This run uses the IHP SG13G2 PDK with a modified .lib file. The gates' delay, capacitance and power values were changed, so the results differ from those of the original IHP SG13G2. The other PDK files (.lef, .gds, wire RC) are unchanged.

--- config.mk ---
export PLATFORM = ihp-sg13g2
export DESIGN_NAME = commit_trace_buffer
export DESIGN_NICKNAME = d
export VERILOG_FILES = /design/src/rtl/commit_trace_buffer.sv
export SDC_FILE = /design/constraint.sdc
export NUM_CORES = 2
export LEC_CHECK = 0
export BUFFER_PORTS_ARGS = -buffer_cell sg13g2_buf_4
export CORE_MARGIN = 20
export CORE_UTILIZATION = 47
export DETAILED_ROUTE_END_ITERATION = 7
export LIB_FILES = /design/modified/sg13g2_stdcell_typ_1p20V_25C.lib
export PLACE_DENSITY_LB_ADDON = 0.3
export SYNTH_ARGS = -nofsm -noshare
export SYNTH_HDL_FRONTEND = slang
export SYNTH_SLANG_ARGS = --single-unit
--- constraint.sdc ---
create_clock -name clk -period 37.2 [get_ports clk]
set_input_delay 7.44 -clock clk [delete_from_list [all_inputs] [get_ports clk]]
set_output_delay 7.44 -clock clk [all_outputs]
set_load 0.02 [all_outputs]
--- src/rtl/commit_trace_buffer.sv ---
// Commit trace buffer: captures one retiring instruction per cycle into a record FIFO
// and streams records to the trace sink over valid/ready, counting retired/dropped commits.
module commit_trace_buffer #(
    parameter int XLEN  = 32,
    parameter int DEPTH = 8,
    parameter int CNT_W = 32
) (
    input  logic                       clk,
    input  logic                       reset,
    input  logic                       commit_valid,
    input  logic [XLEN-1:0]            commit_pc,
    input  logic [31:0]                commit_instr,
    input  logic                       rf_we,
    input  logic [4:0]                 rf_rd,
    input  logic [XLEN-1:0]            rf_wdata,
    input  logic                       dm_we,
    input  logic [XLEN-1:0]            dm_addr,
    input  logic [XLEN-1:0]            dm_wdata,
    output logic                       trace_valid,
    input  logic                       trace_ready,
    output logic [XLEN-1:0]            trace_pc,
    output logic [31:0]                trace_instr,
    output logic                       trace_rd_we,
    output logic [4:0]                 trace_rd,
    output logic [XLEN-1:0]            trace_rd_data,
    output logic                       trace_mem_we,
    output logic [XLEN-1:0]            trace_mem_addr,
    output logic [XLEN-1:0]            trace_mem_data,
    output logic [$clog2(DEPTH):0]     level,
    output logic                       full,
    output logic                       overflow,
    output logic [CNT_W-1:0]           retire_count,
    output logic [CNT_W-1:0]           drop_count
);
    localparam int AW = $clog2(DEPTH);
    localparam int LW = AW + 1;

    typedef struct packed {
        logic [XLEN-1:0] pc;
        logic [31:0]     instr;
        logic            rd_we;
        logic [4:0]      rd;
        logic [XLEN-1:0] rd_data;
        logic            mem_we;
        logic [XLEN-1:0] mem_addr;
        logic [XLEN-1:0] mem_data;
    } rec_t;

    rec_t          mem [DEPTH];
    rec_t          wrec;
    rec_t          head;
    logic [AW-1:0] wr_ptr, rd_ptr;
    logic          push, pop, drop;

    // x0 writes are not architectural; unused fields are zeroed so records compare cleanly
    always_comb begin
        wrec          = '0;
        wrec.pc       = commit_pc;
        wrec.instr    = commit_instr;
        wrec.rd_we    = rf_we && (rf_rd != 5'd0);
        wrec.rd       = wrec.rd_we ? rf_rd : 5'd0;
        wrec.rd_data  = wrec.rd_we ? rf_wdata : '0;
        wrec.mem_we   = dm_we;
        wrec.mem_addr = dm_we ? dm_addr : '0;
        wrec.mem_data = dm_we ? dm_wdata : '0;
    end

    assign full        = (level == LW'(DEPTH));
    assign trace_valid = (level != '0);
    assign pop         = trace_valid && trace_ready;
    assign push        = commit_valid && (!full || pop);
    assign drop        = commit_valid && full && !pop;

    always_ff @(posedge clk or posedge reset) begin
        if (reset) begin
            for (int i = 0; i < DEPTH; i++) mem[i] <= '0;
            wr_ptr       <= '0;
            rd_ptr       <= '0;
            level        <= '0;
            overflow     <= 1'b0;
            retire_count <= '0;
            drop_count   <= '0;
        end else begin
            if (push) begin
                mem[wr_ptr] <= wrec;
                wr_ptr      <= wr_ptr + 1'b1;
            end
            if (pop) rd_ptr <= rd_ptr + 1'b1;
            case ({push, pop})
                2'b10:   level <= level + 1'b1;
                2'b01:   level <= level - 1'b1;
                default: level <= level;
            endcase
            if (commit_valid) retire_count <= retire_count + 1'b1;
            if (drop) begin
                overflow <= 1'b1;
                if (drop_count != '1) drop_count <= drop_count + 1'b1;
            end
        end
    end

    // show-ahead: head entry drives the trace port straight from storage
    assign head           = mem[rd_ptr];
    assign trace_pc       = head.pc;
    assign trace_instr    = head.instr;
    assign trace_rd_we    = head.rd_we;
    assign trace_rd       = head.rd;
    assign trace_rd_data  = head.rd_data;
    assign trace_mem_we   = head.mem_we;
    assign trace_mem_addr = head.mem_addr;
    assign trace_mem_data = head.mem_data;
endmodule
--- ihp-sg13g2_excerpts/config.mk ---
# From ihp-sg13g2/config.mk (excerpt)
# The design's config.mk overrides what is set with ?=.
export DONT_USE_CELLS += \
sg13g2_lgcp_1 \
sg13g2_sighold \
sg13g2_slgcp_1 \
sg13g2_dfrbp_2
export IO_PLACER_V ?= Metal2
export IO_PLACER_H ?= Metal3
export MIN_ROUTING_LAYER    ?= Metal2
export MAX_ROUTING_LAYER    ?= Metal5
--- ihp-sg13g2_excerpts/tech.lef ---
# From ihp-sg13g2/lef/sg13g2_tech.lef (excerpt)
LAYER Metal2
  TYPE ROUTING ;
  DIRECTION VERTICAL ;
  PITCH 0.48 ;
  WIDTH 0.20 ;
END Metal2
LAYER Metal3
  TYPE ROUTING ;
  DIRECTION HORIZONTAL ;
  PITCH 0.42 ;
  WIDTH 0.20 ;
END Metal3
LAYER Metal4
  TYPE ROUTING ;
  DIRECTION VERTICAL ;
  PITCH 0.48 ;
  WIDTH 0.20 ;
END Metal4
LAYER Metal5
  TYPE ROUTING ;
  DIRECTION HORIZONTAL ;
  PITCH 0.42 ;
  WIDTH 0.20 ;
END Metal5
# From ihp-sg13g2/lef/sg13g2_stdcell.lef (excerpt)
SITE CoreSite
  CLASS CORE ;
  SIZE 0.48 BY 3.78 ;
END CoreSite
--- ihp-sg13g2_excerpts/setRC.tcl ---
# From ihp-sg13g2/setRC.tcl (excerpt)
# Resistance in kohm and capacitance in pF, per um of wire. Final timing uses extracted values instead.
set_layer_rc -layer Metal2 -resistance 2.53519E-03 -capacitance 1.69121E-04
set_layer_rc -layer Metal3 -resistance 1.54329E-03 -capacitance 1.82832E-04
set_layer_rc -layer Metal4 -resistance 6.31424E-04 -capacitance 1.66454E-04
set_layer_rc -layer Metal5 -resistance 6.84051E-04 -capacitance 8.57431E-05
set_wire_rc -signal -resistance 2.07259E-03 -capacitance 1.73072E-04
set_wire_rc -clock -resistance 2.48603E-03 -capacitance 1.44812E-04
--- ihp-sg13g2_excerpts/modified/cells.lib ---
/* modified .lib (not the original values) */
/* An excerpt, not the whole library; the values are the modified ones that the flow read. It holds,
   for a selection of cell families, the type with the most instances after synthesis. Some cells of
   the worst setup path after synthesis are included. Delay tables are given for some arcs of that
   path, cut to the rows and columns near its slews and loads. Of an arc's conditions, only those
   that set its delay on the path are kept. The other tables are samples, cut to their first index
   points. Everything else is left out. */
/* /design/modified/sg13g2_stdcell_typ_1p20V_25C.lib (modified) */
library (sg13g2_stdcell_typ_1p20V_25C) {
  delay_model : table_lookup;
  capacitive_load_unit (1,pf);
  leakage_power_unit : "1pW";
  time_unit : "1ns";
  voltage_unit : "1V";
  nom_voltage : 1.2;
  power_lut_template (POWER_7x7ds1) {
    variable_1 : input_transition_time;
    variable_2 : total_output_net_capacitance;
  }
  lu_table_template (TIMING_DELAY_7x7ds1) {
    variable_1 : input_net_transition;
    variable_2 : total_output_net_capacitance;
  }
  power_lut_template (passive_POWER_7x1ds1) {
    variable_1 : input_transition_time;
  }
  cell (sg13g2_a21oi_1) {
    area : 9.072;
    cell_leakage_power : 135.083;
    pin (Y) {
      direction : "output";
      function : "!((A1*A2)+B1)";
      timing () {
        related_pin : "A1";
        timing_sense : negative_unate;
        timing_type : combinational;
        cell_rise (TIMING_DELAY_7x7ds1) {
          index_1 ("0.0186, 0.0966, 0.174");
          index_2 ("0.001, 0.0234, 0.039");
          values ( \
            "0.0243933, 0.0929256, 0.139743", \
            "0.0377769, 0.109804, 0.156842", \
            "0.045103, 0.123995, 0.171631" \
          );
        }
      }
    }
    pin (A1) {
      direction : "input";
      capacitance : 0.0022303;
    }
    pin (A2) {
      direction : "input";
      capacitance : 0.00225662;
    }
    pin (B1) {
      direction : "input";
      capacitance : 0.00212993;
    }
  }
  cell (sg13g2_and2_1) {
    area : 9.072;
    cell_leakage_power : 236.689;
    pin (X) {
      direction : "output";
      function : "(A*B)";
      timing () {
        related_pin : "A";
        timing_sense : positive_unate;
        timing_type : combinational;
        cell_rise (TIMING_DELAY_7x7ds1) {
          index_1 ("0.0186, 0.0966, 0.174");
          index_2 ("0.001, 0.0234, 0.039");
          values ( \
            "0.052375, 0.106715, 0.14124", \
            "0.0778049, 0.132914, 0.167379", \
            "0.0944927, 0.150254, 0.184898" \
          );
        }
      }
    }
    pin (A) {
      direction : "input";
      capacitance : 0.00190692;
    }
    pin (B) {
      direction : "input";
      capacitance : 0.00190209;
    }
  }
  cell (sg13g2_buf_1) {
    area : 7.2576;
    cell_leakage_power : 163.269;
    pin (X) {
      direction : "output";
      function : "A";
      timing () {
        related_pin : "A";
        timing_sense : positive_unate;
        timing_type : combinational;
        cell_rise (TIMING_DELAY_7x7ds1) {
          index_1 ("0.0186, 0.0966, 0.174");
          index_2 ("0.001, 0.0234, 0.039, 0.0648, 0.108, 0.18");
          values ( \
            "0.0303175, 0.0703421, 0.0969235, 0.1408, 0.214091, 0.336243", \
            "0.0506143, 0.0910291, 0.117654, 0.161461, 0.234865, 0.356957", \
            "0.0633107, 0.104175, 0.130749, 0.17463, 0.247936, 0.370213" \
          );
        }
      }
    }
    pin (A) {
      direction : "input";
      capacitance : 0.00169754;
    }
  }
  cell (sg13g2_buf_2) {
    area : 9.072;
    pin (X) {
      direction : "output";
      function : "A";
      timing () {
        related_pin : "A";
        timing_sense : positive_unate;
        timing_type : combinational;
        cell_rise (TIMING_DELAY_7x7ds1) {
          index_1 ("0.0186, 0.0966");
          index_2 ("0.001, 0.0468, 0.078");
          values ( \
            "0.0342017, 0.0769832, 0.10368", \
            "0.0570401, 0.100481, 0.127148" \
          );
        }
      }
    }
    pin (A) {
      direction : "input";
      capacitance : 0.00196444;
    }
  }
  cell (sg13g2_dfrbpq_1) {
    area : 48.9888;
    cell_leakage_power : 612.619;
    pin (Q) {
      direction : "output";
      function : "IQ";
      timing () {
        related_pin : "CLK";
        timing_sense : non_unate;
        timing_type : rising_edge;
        cell_rise (TIMING_DELAY_7x7ds1) {
          index_1 ("0.0186, 0.0966, 0.174");
          index_2 ("0.001, 0.0234");
          values ( \
            "0.104729, 0.148443", \
            "0.129902, 0.174", \
            "0.1471, 0.191118" \
          );
        }
      }
    }
    pin (CLK) {
      direction : "input";
      capacitance : 0.00301895;
      internal_power () {
        rise_power (passive_POWER_7x1ds1) {
          index_1 ("0.0186, 0.0966, 0.174");
          values ( \
            "0.0131457, 0.012686, 0.0127174" \
          );
        }
      }
    }
    pin (D) {
      direction : "input";
      capacitance : 0.00154739;
    }
    pin (RESET_B) {
      direction : "input";
      capacitance : 0.00554446;
    }
    ff (IQ,IQN) {
      clear : "RESET_B'";
      clocked_on : "CLK";
      next_state : "D";
    }
  }
  cell (sg13g2_inv_1) {
    area : 5.4432;
    cell_leakage_power : 63.6332;
    pin (Y) {
      direction : "output";
      function : "!(A)";
      timing () {
        related_pin : "A";
        timing_sense : negative_unate;
        timing_type : combinational;
        cell_rise (TIMING_DELAY_7x7ds1) {
          index_1 ("0.0186, 0.0966, 0.174");
          index_2 ("0.001, 0.0234, 0.039");
          values ( \
            "0.0172743, 0.0713134, 0.107635", \
            "0.0334601, 0.106998, 0.144767", \
            "0.0415458, 0.135265, 0.177439" \
          );
        }
      }
    }
    pin (A) {
      direction : "input";
      capacitance : 0.00309685;
    }
  }
  cell (sg13g2_mux2_1) {
    area : 18.144;
    cell_leakage_power : 408.923;
    pin (X) {
      direction : "output";
      function : "(!S*A0)+(S*A1)";
      timing () {
        related_pin : "A0";
        timing_sense : positive_unate;
        timing_type : combinational;
        cell_fall (TIMING_DELAY_7x7ds1) {
          index_1 ("0.0186, 0.0966, 0.174");
          index_2 ("0.001, 0.0234");
          values ( \
            "0.0709453, 0.12528", \
            "0.0940116, 0.149142", \
            "0.111486, 0.168272" \
          );
        }
      }
      internal_power () {
        related_pin : "S";
        rise_power (POWER_7x7ds1) {
          index_1 ("0.0186, 0.0966");
          index_2 ("0.001, 0.0234, 0.039");
          values ( \
            "0.011709, 0.0122, 0.0122355", \
            "0.0115912, 0.0120573, 0.0121326" \
          );
        }
      }
    }
    pin (A0) {
      direction : "input";
      capacitance : 0.00216883;
    }
    pin (A1) {
      direction : "input";
      capacitance : 0.00225;
    }
    pin (S) {
      direction : "input";
      capacitance : 0.00393924;
    }
  }
  cell (sg13g2_mux4_1) {
    area : 38.1024;
    pin (X) {
      direction : "output";
      function : "(A0*(!S0*!S1))+(A1*(S0*!S1))+(A2*(!S0*S1))+(A3*(S0*S1))";
      timing () {
        related_pin : "S0";
        timing_sense : negative_unate;
        timing_type : combinational;
        when : "(A2 * !A3 * S1)";
        cell_fall (TIMING_DELAY_7x7ds1) {
          index_1 ("0.0966, 0.174, 0.3294");
          index_2 ("0.001, 0.0234");
          values ( \
            "0.171132, 0.230119", \
            "0.18957, 0.248492", \
            "0.216699, 0.275482" \
          );
        }
      }
    }
    pin (A0) {
      direction : "input";
      capacitance : 0.00217027;
    }
    pin (A1) {
      direction : "input";
      capacitance : 0.0021526;
    }
    pin (A2) {
      direction : "input";
      capacitance : 0.00216922;
    }
    pin (A3) {
      direction : "input";
      capacitance : 0.00221739;
    }
    pin (S0) {
      direction : "input";
      capacitance : 0.00643405;
    }
    pin (S1) {
      direction : "input";
      capacitance : 0.00391408;
    }
  }
  cell (sg13g2_nand2_1) {
    area : 7.2576;
    cell_leakage_power : 71.4961;
    pin (Y) {
      direction : "output";
      function : "!(A*B)";
      timing () {
        related_pin : "A";
        timing_sense : negative_unate;
        timing_type : combinational;
        cell_rise (TIMING_DELAY_7x7ds1) {
          index_1 ("0.0186, 0.0966, 0.174");
          index_2 ("0.001, 0.0234");
          values ( \
            "0.0206734, 0.0790429", \
            "0.0397721, 0.117857", \
            "0.0493032, 0.14861" \
          );
        }
      }
    }
    pin (A) {
      direction : "input";
      capacitance : 0.0032611;
    }
    pin (B) {
      direction : "input";
      capacitance : 0.00336528;
    }
  }
  cell (sg13g2_nor2_1) {
    area : 7.2576;
    cell_leakage_power : 71.3142;
    pin (Y) {
      direction : "output";
      function : "!(A+B)";
      timing () {
        related_pin : "A";
        timing_sense : negative_unate;
        timing_type : combinational;
        cell_rise (TIMING_DELAY_7x7ds1) {
          index_1 ("0.0186, 0.0966, 0.174");
          index_2 ("0.001, 0.0234");
          values ( \
            "0.0260077, 0.107209", \
            "0.0406786, 0.126505", \
            "0.0486502, 0.143342" \
          );
        }
      }
    }
    pin (A) {
      direction : "input";
      capacitance : 0.00322312;
    }
    pin (B) {
      direction : "input";
      capacitance : 0.0030942;
    }
  }
  cell (sg13g2_o21ai_1) {
    area : 9.072;
    cell_leakage_power : 120.308;
    pin (Y) {
      direction : "output";
      function : "!((A1+A2)*B1)";
      timing () {
        related_pin : "A1";
        timing_sense : negative_unate;
        timing_type : combinational;
        cell_rise (TIMING_DELAY_7x7ds1) {
          index_1 ("0.0186, 0.0966");
          index_2 ("0.001, 0.0234, 0.039");
          values ( \
            "0.0387681, 0.129704, 0.191971", \
            "0.055302, 0.148499, 0.21093" \
          );
        }
      }
      internal_power () {
        related_pin : "B1";
        rise_power (POWER_7x7ds1) {
          index_1 ("0.0186, 0.0966");
          index_2 ("0.001, 0.0234, 0.039");
          values ( \
            "0.00195054, 0.00254204, 0.00253326", \
            "0.0017739, 0.00227019, 0.00231508" \
          );
        }
      }
    }
    pin (A1) {
      direction : "input";
      capacitance : 0.00246123;
    }
    pin (A2) {
      direction : "input";
      capacitance : 0.00243864;
    }
    pin (B1) {
      direction : "input";
      capacitance : 0.00234303;
    }
  }
  cell (sg13g2_or4_1) {
    area : 14.5152;
    cell_leakage_power : 148.931;
    pin (X) {
      direction : "output";
      function : "(A+B+C+D)";
      timing () {
        related_pin : "A";
        timing_sense : positive_unate;
        timing_type : combinational;
        cell_rise (TIMING_DELAY_7x7ds1) {
          index_1 ("0.0186, 0.0966, 0.174");
          index_2 ("0.001, 0.0234");
          values ( \
            "0.041881, 0.0850584", \
            "0.0685906, 0.111673", \
            "0.0870474, 0.130896" \
          );
        }
      }
    }
    pin (A) {
      direction : "input";
      capacitance : 0.00194089;
    }
    pin (B) {
      direction : "input";
      capacitance : 0.00187286;
    }
    pin (C) {
      direction : "input";
      capacitance : 0.00184829;
    }
    pin (D) {
      direction : "input";
      capacitance : 0.00178672;
    }
  }
  cell (sg13g2_xnor2_1) {
    area : 14.5152;
    cell_leakage_power : 327.209;
    pin (Y) {
      direction : "output";
      function : "!(A^B)";
      timing () {
        related_pin : "A";
        timing_sense : non_unate;
        timing_type : combinational;
        cell_rise (TIMING_DELAY_7x7ds1) {
          index_1 ("0.0186, 0.0966");
          index_2 ("0.001, 0.0234, 0.039");
          values ( \
            "0.0315497, 0.108121, 0.160281", \
            "0.0475239, 0.126778, 0.17915" \
          );
        }
      }
    }
    pin (A) {
      direction : "input";
      capacitance : 0.0059591;
    }
    pin (B) {
      direction : "input";
      capacitance : 0.00539361;
    }
  }
}
# results with the modified .lib
### After elaboration in Yosys (flattened, before gate mapping)

Index checks and enable logic that the tools add are counted.

| word-level totals | value |
|---|---|
| output and inout bits | 238 |
| register bits after elaboration | 1411 |
| input port bits | 171 |

| operators by class | value |
|---|---|
| reduce and logical (&&, ||, !) cells | 13 |
| $lt $le $gt $ge | 3 |
| add/subtract/negate cells | 6 |
| eq/ne operators | 4 |
| bitwise gates (word level) | 2 |
| muxes and demuxes | 11 |

Operators by type and width:

| cell | count |
|---|---|
| 1336-bit bitwise mux | 1 |
| 167-bit binary-select mux with 3-bit select | 1 |
| 167-bit demux with 3-bit select | 1 |
| 167-bit two-way mux | 3 |
| 32-bit two-way mux | 3 |
| 32-bit by 1-bit adder with 32-bit output (second input constant) | 2 |
| 32-bit inequality test (second input constant) | 1 |
| 4-bit greater-or-equal comparator (second input constant) | 2 |
| 3-bit NOT with 4-bit output | 2 |
| 4-bit case mux with 2 select lines | 1 |
| 3-bit by 1-bit adder with 3-bit output (second input constant) | 2 |
| 1-bit logical AND | 6 |
| 5-bit two-way mux | 1 |
| 5-bit nonzero test | 1 |
| 4-bit by 1-bit adder with 4-bit output (second input constant) | 1 |
| 4-bit == test (second input constant) | 1 |
| 4-bit by 1-bit < comparator with 1-bit output (second input constant) | 1 |
| 4-bit nonzero test | 1 |
| 4-bit by 1-bit subtractor with 4-bit output (second input constant) | 1 |
| 2-bit by 1-bit == test with 1-bit output (second input constant) | 1 |
| 2-bit == test (second input constant) | 1 |
| 1-bit zero test | 2 |
| 2-bit AND reduction | 1 |
| 2-bit nonzero test | 1 |
| 1-bit logical OR | 1 |

### Logic depth before layout (Yosys ltp)

| depth | value |
|---|---|
| depth in word-level cells | 6 |
| depth in mapped cells | 10 |

### Least setup slack after synthesis

No wires, ideal clock.

| path | value |
|---|---|
| path kind | flip-flop to output port |
| from | register rd_ptr[0] |
| to | output port trace_instr[10] |
| data arrival time | 702 ps |
| slack | 29058 ps |
| stages on the path, launching flop included | 7 |
| data required time | 29760 ps |
| path through | dfrbpq_1 > buf_1 > buf_2 > buf_2 > buf_1 > mux4_1 > mux2_1 |

| on the way | value |
|---|---|
| longest elaborated chain between the ends | 4 |

Ends and longest elaborated chain:

| what | RTL line | text |
|---|---|---|
| from (decl) | 52 | `logic [AW-1:0] wr_ptr, rd_ptr;` |
| from (signal assigned) | 88 | `if (pop) rd_ptr <= rd_ptr + 1'b1;` |
| 3-bit NOT with 4-bit output (not written as such) | 103 | `assign head = mem[rd_ptr];` |
| 167-bit binary-select mux with 3-bit select | 103 |  |
| 167-bit two-way mux (not written as such) (2 in a row) | 103 |  |
| to (decl) | 22 | `output logic [31:0] trace_instr,` |

No other way between the ends. The select of a mux whose other input is x is not followed.

### Worst setup path in the final report

| path | value |
|---|---|
| from | register rd_ptr[0] |
| to | output port trace_mem_data[23] |

| on the way | value |
|---|---|
| longest elaborated chain between the ends | 4 |

Ends and longest elaborated chain:

| what | RTL line | text |
|---|---|---|
| 3-bit NOT with 4-bit output (not written as such) | 103 |  |
| 167-bit binary-select mux with 3-bit select | 103 |  |
| 167-bit two-way mux (not written as such) (2 in a row) | 103 |  |
| to (decl) | 28 | `output logic [XLEN-1:0] trace_mem_data,` |

No other way between the ends. The select of a mux whose other input is x is not followed.

### Cells and area after synthesis, for the excerpt's cell types

Instances and area:

| cell type | count | total area (µm²) |
|---|---|---|
| dfrbpq_1 | 1411 | 69123.2 |
| nand2_1 | 852 | 6183.5 |
| o21ai_1 | 812 | 7366.5 |
| mux2_1 | 699 | 12682.7 |
| mux4_1 | 334 | 12726.2 |
| buf_1 | 307 | 2228.1 |
| xnor2_1 | 50 | 725.8 |
| buf_2 | 47 | 426.4 |
| nor2_1 | 22 | 159.7 |
| and2_1 | 11 | 99.8 |
| a21oi_1 | 9 | 81.6 |
| inv_1 | 8 | 43.5 |
| or4_1 | 3 | 43.5 |
| types not in the excerpt (19) | 459 | 10303.8 |
| total | 5024 | 122194.2 |

### Slew, load and delay along the worst setup path after synthesis

No wires, ideal clock.

| start of the path | value |
|---|---|
| path kind | flip-flop to output port |
| launch clock arrival | 0.0000 ns |

Arc by arc:

| cell type | timing arc | edges | slew at the input (ns) | fanout | load (pF) | cell delay (ns) |
|---|---|---|---|---|---|---|
| dfrbpq_1 | CLK -> Q | rise -> rise | 0.0000 | 1 | 0.0017 | 0.1001 |
| buf_1 | A -> X | rise -> rise | 0.0134 | 2 | 0.0037 | 0.0338 |
| buf_2 | A -> X | rise -> rise | 0.0155 | 7 | 0.0126 | 0.0441 |
| buf_2 | A -> X | rise -> rise | 0.0228 | 7 | 0.0123 | 0.0460 |
| buf_1 | A -> X | rise -> rise | 0.0226 | 10 | 0.0767 | 0.1620 |
| mux4_1 | S0 -> X | rise -> fall | 0.1944 | 1 | 0.0021 | 0.1961 |
| mux2_1 | A0 -> X | fall -> fall | 0.0279 | 1 | 0.0200 | 0.1199 |

| end of the path | value |
|---|---|
| data arrival time | 0.7021 ns |
| data required time | 29.7600 ns |
| slack | 29.0579 ns |

# results with the modified .lib
==> impl_metrics.tcl <==
set metrics [dict create \
    worst_slack_ns 27.86 \
    fanout_violations 1 \
    required_ns 29.76 \
    worst_pin_slew_ns 0.640 \
    htree_levels 5 \
    grt_usage_pct 9.17 \
    clockBufferDepth 4 \
    grt_pass1_wl_um 334000 \
    layout_common_cells "dfrbpq_1, nand2_1, o21ai_1, buf_1, mux2_1" \
    dieArea_sq_mm 0.302 \
    syn_area_sq_mm 0.122 \
    cts_tree "built" \
    num_tap_cells 0 \
    crit_type "reg2out" \
    chipWidth_um 550 \
    critPathLaunchType "flop" \
    drt-metal2-wl_um 111000 \
    layout_min_cycle_time_ns 9.34 \
    yosysTopAreaCell "dfrbpq_1" \
    gr-total-overflow 0 \
    start_util_pct 47.4 \
    root_buffer "buf_16" \
    io_pins 409 \
    clk_pin_slew_worst_paths_ns 0.01 \
    post-route-drc-count 0 \
    postCtsSetupBuffers 0 \
    totalPowerFinal_mw 7.73 \
    synth-seq-cells 1411 \
    slew_violations 0 \
    synthCells 5024 \
    numPortBuffers 408 \
    postRouteWirelength_um 219000 \
    switching_share_pct 18.0 \
    metal4_length_um 1350 \
    clock_sinks 1411 \
    hpwl_um 164000 \
    grt_pass1_vias 44535 \
    outcome "finished, violations left" \
    whs_path_depth 1 \
    grt_max_degree 17 \
    fmax_mhz 107 \
    synth_cell_types 32 \
    ys_warn_count 1 \
    drt_pass1_iterations 5 \
    final_nets 5972 \
    combPwrFrac_pct 27.2 \
    slew_headroom_pct 74.5 \
    endpoint_kind "primary output" \
    routabilityCongestion 0.523 \
    cts_hold_buf 0 \
    critical_path.startpoint "rd_ptr[0]$_DFFE_PP0P_" \
    die_y_um 550 \
    syn_to_final_growth_pct 9.50 \
    drtIter0Drc 1701 \
    hold_start "retire_count[21]$_DFFE_PP0P_" \
    crit_arrival_ns 1.90 \
    leakage_nw 13400 \
    layout_commonest_cell "dfrbpq_1" \
    vias 40580 \
    failed_checks "max-fanout violations" \
    coreArea_sq_mm 0.258 \
    skew_ns 0.0342 \
    row_count 134 \
    syn_nets 5195 \
    yosysTopAreaCellShare_pct 56.6 \
    p_seq_share_pct 48.5 \
    clkLatencyLatePin_ns 0.26 \
    dpl_worst_slack_ns 27.86 \
    fin_setup_tns_ns 0 \
    powerDensity_mw_per_mm2 57.8 \
    antenna_left 0 \
    antenna_cells 0 \
    max-cap-violations 0 \
    critical_path_peak_fanout 8 \
    internal-power_mw 6.32 \
    ir_worst_vdd_mv 1.87 \
    grt_antenna_before_repair 0 \
    hold_path.class "reg2reg" \
    vias_per_cell 6.98 \
    drive_gt1_share_pct 12.8 \
    avgSynthCellArea_sq_um 24.3 \
    setup_viol 0 \
    cts_resized 0 \
    r2r-start "level[1]$_DFFE_PP0P_" \
    worstRegToRegCells 16 \
    p_sw_mw 1.39 \
    synth.area.top_cells "dfrbpq_1, mux4_1, mux2_1, o21ai_1, nand2_1" \
    route.metal3.wl_um 107000 \
    hold_viol 0 \
    period_share_pct 25.1 \
    numCtsBuffers 226 \
    drt-wirelength-per-cell_um 37.7 \
    clkPwrFrac_pct 24.3 \
    grt_setup_unrepaired "false" \
    seq_area_frac_synth_pct 56.6 \
]
-- registers in the layout (all words and copies together) (netlist names) --
name / flops
drop_count: 32
retire_count: 32
mem: 1336
level: 4
wr_ptr: 3
overflow: 1
rd_ptr: 3
-- cells by family (layout without fill, tap and decap cells) --
kind of cell,count (synthesis),after routing,share of synthesized area [%]
compound gates,825,825,6.13
xor+xnor,61,61,0.725
buf+inv,621,1413,8.84
flops,1411,1411,56.6
simple gates,1073,1073,6.94
mux,1033,1033,20.8
-- per-stage QoR --
step / cells / util (%) / hold WS (ns) / cell area, sq um
after floorplan: 5024 / - / 0.172 / 122000
after global placement: 5573 / 47.6 / 0.176 / 123000
after detailed placement: 5573 / 47.6 / 0.180 / 123000
after CTS: 5816 / 51.9 / 0.145 / 134000
after global routing: 5816 / 51.9 / 0.187 / 134000
final: 5816 / 51.9 / 0.181 / 134000
-- final cells by class --
cell class	count	area [sq um]
fillers	13141	124000
flip-flops and latches	1411	69100
multi-input cells	2992	42300
repair buffers	1162	11400
clock buffers	242	11000
inverters	8	43.5
clock inverters	1	10.9
-- per-layer routing --
layer   GRT usage, %  vias to the layer above  share of wire [%]
Metal2          20.6                    19648                 51
Metal5             0                        -                  0
Metal4        0.0177                        0               0.62
Metal1             -                    20684                  -
Metal3          16.4                      248                 49
-- power groups by stage --
| stage | sequential, mW | combinational [mW] | clock [mW] |
|---|---|---|---|
| 2_1_floorplan | 3.91 | 1.68 | 0 |
| 3_3_place_gp | 3.75 | 2.09 | 0 |
| 3_5_place_dp | 3.76 | 2.11 | 0 |
| 4_1_cts | 3.75 | 2.12 | 1.88 |
| 5_1_grt | 3.80 | 2.24 | 1.94 |
| 6_report | 3.75 | 2.10 | 1.88 |
-- Yosys cell counts --
library cell	number
dfrbpq_1	1411
nand2_1	852
o21ai_1	812
mux2_1	699
mux4_1	334
buf_1	307
buf_8	132
buf_16	102
nand2_2	90
xnor2_1	50
buf_2	47
nand4_1	29
buf_4	25
nand3_1	23
nor2_1	22
and2_1	11
xor2_1	11
a21oi_1	9
and4_1	9
inv_1	8
nand2b_1	8
nor3_1	6
nor2b_1	5
nor4_1	5
a22oi_1	4
or4_1	3
and3_1	2
nor3_2	2
or2_1	2
or3_1	2
nand3b_1	1
nor4_2	1
-- critical path, stage by stage (launching register included) --
cell and delay [ns]:
dfrbpq_1 0.24, buf_1 0.18, buf_1 0.17, buf_1 0.18, buf_1 0.17, buf_1 0.16, buf_1 0.21, mux4_1 0.21
mux2_1 0.09, buf_4 0.05
-- path summary, 6_finish.rpt --
check | slack [ns] | endpoint
hold / removal | 0.18 | retire_count[21]$_DFFE_PP0P_
hold reg to reg | 0.18 | retire_count[21]$_DFFE_PP0P_
max in group asynchronous | 28.45 | mem[190]$_DFFE_PP0P_
min in group asynchronous | 7.55 | mem[918]$_DFFE_PP0P_
setup / recovery | 27.86 | trace_mem_data[23]
setup reg to reg | 35.14 | mem[1027]$_DFFE_PP0P_
Power figures use the tool's default switching activity.
